<file path="src/rtl/fifo_wr_arbiter.sv">
// Round-robin write-port arbiter in front of a single FIFO write side.
// Each grant allows at most BURST consecutive writes; a FIFO-full stall
// holds the grant and the burst count. Accept/write strobes are combinational
// off the registered grant so a transfer can happen every cycle.
module fifo_wr_arbiter #(
   parameter int unsigned WIDTH = 8,
   parameter int unsigned NREQ  = 4,
   parameter int unsigned BURST = 4
) (
   input  logic                    clk,
   input  logic                    rst_n,
   input  logic [NREQ-1:0]         req_valid,
   input  logic [NREQ*WIDTH-1:0]   req_data,
   output logic [NREQ-1:0]         req_ready,
   input  logic                    fifo_full,
   output logic                    fifo_wr_en,
   output logic [WIDTH-1:0]        fifo_din,
   output logic [NREQ-1:0]         grant,
   output logic                    busy
);

   localparam int unsigned IW = (NREQ > 1) ? $clog2(NREQ) : 1;
   localparam int unsigned CW = 4;

   typedef enum logic {
      IDLE  = 1'b0,
      GRANT = 1'b1
   } state_t;

   state_t          state;
   logic [IW-1:0]   own;
   logic [IW-1:0]   last;
   logic [CW-1:0]   cnt;

   logic            own_valid;
   logic            release_c;
   logic            win_found;
   logic [IW-1:0]   win_idx;
   logic [IW-1:0]   arb_base;

   // Write-side strobes and data steering for the current owner
   always_comb begin
      req_ready  = '0;
      fifo_wr_en = 1'b0;
      fifo_din   = '0;
      own_valid  = req_valid[own];
      release_c  = 1'b0;
      if (state == GRANT) begin
         req_ready[own] = !fifo_full;
         fifo_wr_en     = own_valid && !fifo_full;
         if (fifo_wr_en) begin
            fifo_din = req_data[32'(own)*WIDTH +: WIDTH];
         end
         release_c = (fifo_wr_en && (cnt == CW'(BURST - 1))) ||
                     (!own_valid && !fifo_full);
      end
   end

   // Round-robin search starting just after the base; the base itself is
   // visited last, so it only wins when it is the sole requester
   always_comb begin
      logic [IW-1:0] jj;
      jj        = '0;
      arb_base  = (state == IDLE) ? last : own;
      win_found = 1'b0;
      win_idx   = '0;
      for (int unsigned k = NREQ; k >= 1; k--) begin
         jj = IW'((32'(arb_base) + k) % NREQ);
         if (req_valid[jj]) begin
            win_found = 1'b1;
            win_idx   = jj;
         end
      end
   end

   // Grant FSM: arbitration, burst counting and back-to-back re-grant
   always_ff @(posedge clk or negedge rst_n) begin
      if (!rst_n) begin
         state <= IDLE;
         grant <= '0;
         busy  <= 1'b0;
         cnt   <= '0;
         own   <= '0;
         last  <= IW'(NREQ - 1);
      end else begin
         case (state)
            IDLE: begin
               if (win_found) begin
                  state <= GRANT;
                  grant <= NREQ'(1) << win_idx;
                  own   <= win_idx;
                  busy  <= 1'b1;
                  cnt   <= '0;
               end
            end
            GRANT: begin
               if (release_c) begin
                  last <= own;
                  cnt  <= '0;
                  if (win_found) begin
                     grant <= NREQ'(1) << win_idx;
                     own   <= win_idx;
                  end else begin
                     state <= IDLE;
                     grant <= '0;
                     busy  <= 1'b0;
                  end
               end else if (fifo_wr_en) begin
                  cnt <= cnt + CW'(1);
               end
            end
            default: begin
               state <= IDLE;
               grant <= '0;
               busy  <= 1'b0;
            end
         endcase
      end
   end

endmodule

</file>
<file path="config.mk">
export PLATFORM = ihp-sg13g2
export DESIGN_NAME = fifo_wr_arbiter
export DESIGN_NICKNAME = d
export VERILOG_FILES = /design/src/rtl/fifo_wr_arbiter.sv
export SDC_FILE = /design/constraint.sdc
export NUM_CORES = 1
export LEC_CHECK = 0
export BUFFER_PORTS_ARGS = -buffer_cell sg13g2_buf_2
export CORE_MARGIN = 20
export CORE_UTILIZATION = 33
export DETAILED_ROUTE_END_ITERATION = 10
export GPL_TIMING_DRIVEN = 0
export SETUP_SLACK_MARGIN = 0.2
export SLEW_MARGIN = 20
export SYNTH_ARGS = -nofsm -noshare
export SYNTH_HDL_FRONTEND = slang
export SYNTH_SLANG_ARGS = --single-unit
</file>
<file path="constraint.sdc">
create_clock -name clk -period 2.35 [get_ports clk]
set_input_delay 0.47 -clock clk [delete_from_list [all_inputs] [get_ports clk]]
set_output_delay 0.47 -clock clk [all_outputs]
set_load 0.02 [all_outputs]
</file>
==> flow_summary.ini, run 1 <==
[layout]
layout_common_cells = buf_2 (57), dfrbpq_1 (14), nand2_1 (11), nor2b_1 (11)
mostFrequentLayoutCell = buf_2
drive_gt1_share_pct = 37.2
nNetsFinal = 229
fin_area_um2 = 2640
fillers = 377
area_growth_pct = 29.1
n_antenna_cell = 0

[cts]
cts_tree = built
hold_buffers = 0
htree_levels = 1
clk_latency_ps = 170
clk_pin_slew_ps = 50
cts.sinks = 14
root_buffer = buf_4
cts_made_buffers = 3
cts.repair.resized = 0
postCtsSetupBuffers = 0
clk_path_buf_depth = 2

[route]
vias = 1108
drtAntennaViolNets = 0
drtIter0Drc = 59
metal4WireLength_um = 73
dr.pass1.iters = 4
wl_metal2_mm = 2.32
drcViolationCount = 0
via_per_inst = 5.89
routed_wl_mm = 5.01
wire_per_inst_um = 26.6
metal3_length_mm = 2.62

[global_route]
grt_max_degree = 9
overflow = 0
metal2_usage_pct = 11.1
grt_pass1_vias = 1197
busiest_layer = Metal2
use_metal4_pct = 0
grt_antenna_before_repair = 0
grt_pass1_wl_mm = 7.65
globalRouteTotalUtil_pct = 4.96
grtUsagemetal3_pct = 8.95

[setup_path]
crit_arrival_ps = 1340
worstSetupPathType = reg -> out
startpoint_type = flop
required_ps = 1880
critPathMaxFanout = 8
end_kind = primary output

[synthesis]
synth_warnings = 1
netlist_area_um2 = 2040
ys_ff_latch = 14
synth.net_count = 162
yosysUniqueCellTypes = 29
synth_top_flop_cell = dfrbpq_1
syn_avg_cell_area_um2 = 16.6
synthCells = 123
ys_seq_area_share_pct = 33.5

[sta]
rsz0062_at_grt = no
fanout_violations = 0
relSlewSlack_pct = 87.7
fmax_ghz = 0.551
fin_worst_skew_ps = 1.58
setup_viol = 0
fin_tns_setup_ps = 0
hold_viol = 0
fin_crit_ps = 1810
worstMarginPinSlew_ps = 309
maxSlewViolCount = 0
fin_crit_sh_pct = 77.2

[die]
die_y_um = 119
tap_cells = 0
core_um2 = 5910
start_util_pct = 34.6
num_io_pins = 57
rows = 20
dieArea_um2 = 14100
die_w_um = 119

[min_path]
hold_class = reg -> reg

[pwr]
leakagePower_uw = 0.218
p_per_area_nw_per_um2 = 504
peakVddDrop_v = 0.00307

[placement]
gp_congestion = 0.644
hpwl_mm = 4.30
dpl_cell_area_um2 = 2600
io_buffers = 56

[run]
max_cap_violations = 0

[outcome]
outcome = completed
==> per-stage QoR <==
| stage | cells | util [%] | hold WS, ps | total power [uW] | worst slack [ps] |
|---|---|---|---|---|---|
| after CTS | 188 | 44.6 | 293 | 1340 | 518 |
| final | 188 | 44.6 | 287 | 1330 | 536 |
| after detailed placement | 185 | 43.9 | 278 | 1240 | 602 |
| after global routing | 188 | 44.6 | 310 | 1410 | 411 |
| after floorplan | 123 | - | 272 | 1050 | 950 |
| after global placement | 179 | 43.2 | 273 | 1210 | 716 |
==> logic make-up (layout without fill, tap and decap cells) <==
family          Yosys count  after routing  share of synthesized area [%]
simple gates             56             56                           24.6
flops                    14             14                           33.5
buf+inv                  14             79                           7.72
compound gates           26             26                           14.0
mux                      12             12                           19.4
xor+xnor                  1              1                          0.710
==> metal layers <==
| layer | share of wire [%] | up-vias |
|---|---|---|
| Metal1 | - | 588 |
| Metal2 | 46 | 508 |
| Metal3 | 52 | 12 |
| Metal4 | 1.5 | 0 |
| Metal5 | 0 | - |
==> final timing paths <==
path | cells past startpoint | from | slack (ps) | end
worst max register to register | 7 | state | 1000 | grant[2]
max in group asynchronous | 2 | rst_n | 1610 | last[1]
worst min-delay path | 2 | grant[3] | 290 | grant[3]
worst min register to register | 2 | grant[3] | 290 | grant[3]
worst max-delay path | 7 | state | 540 | fifo_din[3]
min in group asynchronous | 2 | rst_n | 660 | grant[3]
==> synth_stat cells, types with 4 or more instances <==
| cell | count | area, um2 |
|---|---|---|
| a21o_1 | 4 | 50.8 |
| a21oi_1 | 5 | 45.4 |
| dfrbpq_1 | 14 | 686 |
| inv_1 | 9 | 49.0 |
| mux4_1 | 9 | 343 |
| nand2_1 | 11 | 79.8 |
| nand2b_1 | 6 | 54.4 |
| nor2_1 | 8 | 58.1 |
| nor2b_1 | 11 | 99.8 |
| nor3_1 | 4 | 36.3 |
| o21ai_1 | 9 | 81.6 |
==> critical path, cell delays in order, from the launching register on <==
cell and delay (ps):
dfrbpq_1 210, buf_8 90, buf_1 160, nor2b_2 230
nand2_2 100, buf_1 160, nor2b_1 100, buf_2 120
==> sequential cells by signal, summed over array words and instances, names as in the netlist <==
name	cells
state	1
last	2
grant	4
own	2
cnt	4
busy	1
==> power breakdown <==
group / internal [uW] / switching (uW)
Sequential: 468 / 46.0
Clock: 47.2 / 48.8
Combinational: 396 / 323
Total: 911 / 418
==> cell type report <==
class	count	area (um2)	area share, %
buffer	5	109	4.12
clock buffer	3	43.5	1.65
inverter	9	49.0	1.86
multi-input combinational	95	1200	45.5
sequential	14	686	26.0
timing repair buffer	62	552	20.9
(Power assumes the default switching activity.)
==> run 2, diff against run 1 <==
- clock period: 2.35 -> 1.7 ns (I/O delays scaled with it)
==> run 2 against run 1 <==
  * Cell area rose by 2.5%
  * Critical path depth up 1
  * Sequential share of layout area fell by 0.51 points
  * Count of clock-buffer cells in the layout did not move
  * Critical endpoint is now req_ready[2]
  * Clock power is 39% higher
  * Global-route usage rose by 0.066 points
  * Register-to-register slack worse by 540 ps
  * Power increased by 41%
  * Via count increased by 2.6%
  * Non-clock buffer count increased by 4
  * Clock skew up 0.51 ps
  * Sequential power grew 39%
==> flow_summary.ini, run 2 (same netlist as run 1, synthesis figures left out) <==
[placement]
io_buffers = 56
hpwl_mm = 4.30
pre_cts_ws_ps = 212
gp_congestion = 0.644

[route]
drcViolationCount = 0
routed_wl_mm = 5.17
metal4WireLength_um = 103
wire_per_inst_um = 26.9
drtAntennaViolNets = 0
via_per_inst = 5.92
dr.pass1.iters = 4
wl_metal2_mm = 2.37
vias = 1137
drtIter0Drc = 45
metal3_length_mm = 2.70

[layout]
largestRegisters = cnt (4), grant (4)
finish.utilization_pct = 45.8
seq_area_um2 = 689
fillers = 377
drive_gt1_share_pct = 41.7
multi_input_area_um2 = 1210
n_antenna_cell = 0
area_growth_pct = 32.4
nNetsFinal = 233
mostFrequentLayoutCell = buf_2
layout_common_cells = buf_2 (60), dfrbpq_1 (12), nand2_1 (11)

[die]
rows = 20
die_w_um = 119
num_io_pins = 57
tap_cells = 0
start_util_pct = 34.6
core_um2 = 5910
dieArea_um2 = 14100
die_y_um = 119

[outcome]
outcome = completed

[cts]
root_buffer = buf_4
clk_path_buf_depth = 2
cts_made_buffers = 3
htree_levels = 1
cts_tree = built
clk_latency_ps = 180
clk_pin_slew_ps = 50
cts.sinks = 14

[pwr]
clock_power_share_pct = 7.1
intPower_uw = 1280
peakVddDrop_v = 0.00422
p_seq_share_pct = 38.1
switching_share_pct = 31.4
leakagePower_uw = 0.215
p_per_area_nw_per_um2 = 691
combPwrFrac_pct = 54.7
switchingPower_uw = 588

[global_route]
grt_pass1_vias = 1207
grt_antenna_before_repair = 0
grt_pass1_wl_mm = 7.75
overflow = 0
grt_max_degree = 9
globalRouteTotalUtil_pct = 5.03

[sta]
maxSlewViolCount = 0
setup_viol = 0
hold_viol = 0
fin_ws_ps = 247
fmax_ghz = 0.688
worstMarginPinSlew_ps = 309
relSlewSlack_pct = 87.7
rsz0062_at_grt = yes
fanout_violations = 0
fin_tns_setup_ps = 0
fin_worst_skew_ps = 2.09
fin_crit_ps = 1450
fin_crit_sh_pct = 85.5

[setup_path]
end_kind = primary output
critPathMaxFanout = 8
startpoint_type = flop
required_ps = 1360
crit_arrival_ps = 1110
worstSetupPathType = reg -> out

[run]
max_cap_violations = 0

[min_path]
hold_class = reg -> reg
## run 2: cell types whose count changed in the layout (fill, tap and decap cells not counted), sizes merged
cell  change
buf       +4
## run 2: layout make-up
class | instances | area share [%]
plain buffers | 5 | 4.02
clock buffers | 3 | 1.61
inverters | 9 | 1.81
multi-input cells | 95 | 44.6
flip-flops and latches | 14 | 25.5
repair buffers | 66 | 22.5
## run 2: power groups by stage
stage | combinational, uW | sequential, uW | clock, uW
after detailed placement | 998 | 719 | 0
final | 1020 | 713 | 134
after floorplan | 716 | 736 | 0
after global placement | 966 | 713 | 0
after CTS | 1010 | 712 | 137
after global routing | 1100 | 723 | 150
## run 2: repair_timing
action / CTS / global route
setup endpoints to repair: 11 / 13
resized for setup: 5 / 7
pin swaps: 0 / 1
setup buffers: 2 / 2
hold buffers: 0 / 0
hold endpoints to repair: 0 / 0
## run 2: final timing paths
path / end / start / cells after the start / slack [ps]
worst max-delay path: req_ready[2] / state / 8 / 250
worst min-delay path: grant[3] / grant[3] / 2 / 290
worst max register to register: grant[2] / state / 7 / 460
worst min register to register: grant[3] / grant[3] / 2 / 290
max in group asynchronous: last[1] / rst_n / 2 / 1090
min in group asynchronous: state / rst_n / 2 / 530
## run 2: through the flow
stage	cells	cell area, um2	total power [uW]	hold slack, ps
6_report	192	2710	1870	287
5_1_grt	192	2710	1980	310
4_1_cts	190	2670	1860	293
3_5_place_dp	185	2600	1720	278
3_3_place_gp	179	2550	1680	273
2_1_floorplan	123	2040	1450	272
## run 2: routing by layer
layer / global-route usage, % / share of wire (%) / up-vias
Metal1: - / - / 597
Metal2: 11.4 / 46 / 518
Metal3: 9.00 / 52 / 22
Metal4: 0 / 2.0 / 0
Metal5: 0 / 0 / -
## run 2: worst max-delay path, cell delays in order, from the launching register on
cell and delay [ps]:
dfrbpq_2 210, buf_8 70, buf_4 110, nor2b_2 130, buf_2 90, buf_2 100, nand2_1 60, nor2_1 60
buf_2 120
==> run 3, diff against run 2 <==
- CORE_MARGIN: 20 -> 24
==> run 3 against run 2 <==
  * Clock power is 3% lower
  * Core utilization up 0.37 points
  * Critical path depth down 1
  * Largest cell class unchanged
  * Global-route usage down 0.44 points
  * Cell area increased by 0.80%
  * Count of clock-buffer cells in the layout is the same
  * Sequential power about the same
  * Non-clock buffer count unchanged
  * Sequential share of layout area decreased by 0.20 points
  * Register-to-register slack is essentially flat
  * Combinational power about the same
==> flow_summary.ini, run 3 (same netlist as run 1, synthesis figures left out) <==
[route]
drcViolationCount = 0
routed_wl_mm = 5.38
drtAntennaViolNets = 0
via_per_inst = 5.77
metal4WireLength_um = 142
drtIter0Drc = 40
wire_per_inst_um = 28.0
dr.pass1.iters = 4
wl_metal2_mm = 2.46
vias = 1107
metal3_length_mm = 2.78
routed.top_layer = Metal4

[sta]
maxSlewViolCount = 0
relSlewSlack_pct = 87.0
rsz0062_at_grt = yes
fin_tns_setup_ps = 0
setup_viol = 0
fin_crit_sh_pct = 84.7
worstMarginPinSlew_ps = 326
hold_viol = 0
fin_worst_skew_ps = 2.46
fin_crit_ps = 1440
hold-worst-slack_ps = 291
fanout_violations = 0
fmax_ghz = 0.694

[min_path]
hold_depth = 2
hold_path_end = grant[2]
min_from = grant[2]
hold_class = reg -> reg

[setup_path]
rrSetupSlack_ps = 450
timing.rr.end = grant[0]
startpoint_type = flop
end_kind = primary output
ff2ff_path_depth = 6
worstSetupPathType = reg -> out
crit_arrival_ps = 1100
critPathMaxFanout = 8
reg2reg_from = own[0]
required_ps = 1360

[global_route]
globalRouteTotalUtil_pct = 4.59
grt_max_degree = 9
grt_antenna_before_repair = 0
grt_pass1_wl_mm = 8.12
overflow = 0
grt_pass1_vias = 1180

[cts]
cts_tree = built
cts.sinks = 14
htree_levels = 1
clk_pin_slew_ps = 50
root_buffer = buf_4
cts_made_buffers = 3
clk_path_buf_depth = 2
hold_buffers = 0
clk_latency_ps = 170

[pwr]
peakVddDrop_v = 0.00676
switchingPower_uw = 585
p_seq_share_pct = 37.9
intPower_uw = 1290
combPwrFrac_pct = 55.2
clock_power_share_pct = 6.9
switching_share_pct = 31.2
total_power_uw = 1880
p_per_area_nw_per_um2 = 688
leakagePower_uw = 0.217

[die]
dieArea_um2 = 16100
rows = 20
start_util_pct = 34.6
die_w_um = 127
tap_cells = 0
die_y_um = 127
num_io_pins = 57
core_um2 = 5910

[layout]
mostFrequentLayoutCell = buf_2
fin_area_um2 = 2730
finish.utilization_pct = 46.1
largestRegisters = cnt (4), grant (4)
fillers = 365
layout_common_cells = buf_2 (58), dfrbpq_1 (12), nand2_1 (11)
area_growth_pct = 33.5
nNetsFinal = 233
drive_gt1_share_pct = 41.1
n_antenna_cell = 0

[placement]
dpl_cell_area_um2 = 2600
hpwl_mm = 4.62
gp_congestion = 0.622
io_buffers = 56

[run]
max_cap_violations = 0

[outcome]
outcome = completed
==> run 3: cell count changes in the layout (fill, tap and decap cells not counted) <==
| cell | delta |
|---|---|
| buf_4 | -1 |
| buf_2 | -2 |
| buf_1 | +1 |
| buf_8 | +2 |
==> run 3: metal layers <==
metal	vias to the layer above	GRT usage [%]
Metal5	-	0
Metal4	0	0.411
Metal3	20	8.24
Metal2	492	9.93
Metal1	595	-
==> run 3: power by group through the flow <==
stage	Clock (uW)	Sequential (uW)	Combinational, uW
6_report	130	712	1040
4_1_cts	135	712	1020
3_3_place_gp	0	713	969
5_1_grt	146	725	1120
3_5_place_dp	0	719	1000
2_1_floorplan	0	736	716
==> run 3: worst max-delay path, stage by stage, from the launching register on <==
cell	delay (ps)
dfrbpq_2	200
buf_8	70
buf_8	70
nor2b_2	130
buf_2	110
nor2b_2	110
nor2b_2	130
buf_8	90
==> run 3: what timing repair did <==
action / in CTS / in global routing
resized for setup: 7 / 6
pin swaps: 0 / 1
setup endpoints to repair: 11 / 11
setup buffers: 2 / 2
==> run 3: metrics by stage <==
| stage | setup WS [ps] | std cells |
|---|---|---|
| detailed placement | 222 | 185 |
| global placement | 328 | 179 |
| global route | 180 | 192 |
| floorplan | 559 | 123 |
| finish | 259 | 192 |
| CTS | 209 | 190 |
==> run 3: cell type report <==
type | count | area [um2] | area share (%)
plain buffers | 5 | 109 | 3.99
flip-flops and latches | 14 | 689 | 25.3
clock buffers | 3 | 43.5 | 1.60
repair buffers | 66 | 630 | 23.1
inverters | 9 | 49.0 | 1.80
multi-input cells | 95 | 1210 | 44.3
==> run 3: worst max path at each step <==
stage                 startpoint           end  slack (ps)  depth (start not counted)
global placement    req_valid[3]   fifo_din[6]         330                          5
detailed placement  req_valid[3]   fifo_din[0]         220                          6
CTS                        state  req_ready[0]         210                          7
floorplan                 own[0]   fifo_din[2]         560                          4
finish                     state  req_ready[0]         260                          7
global route               state  req_ready[0]         180                          7
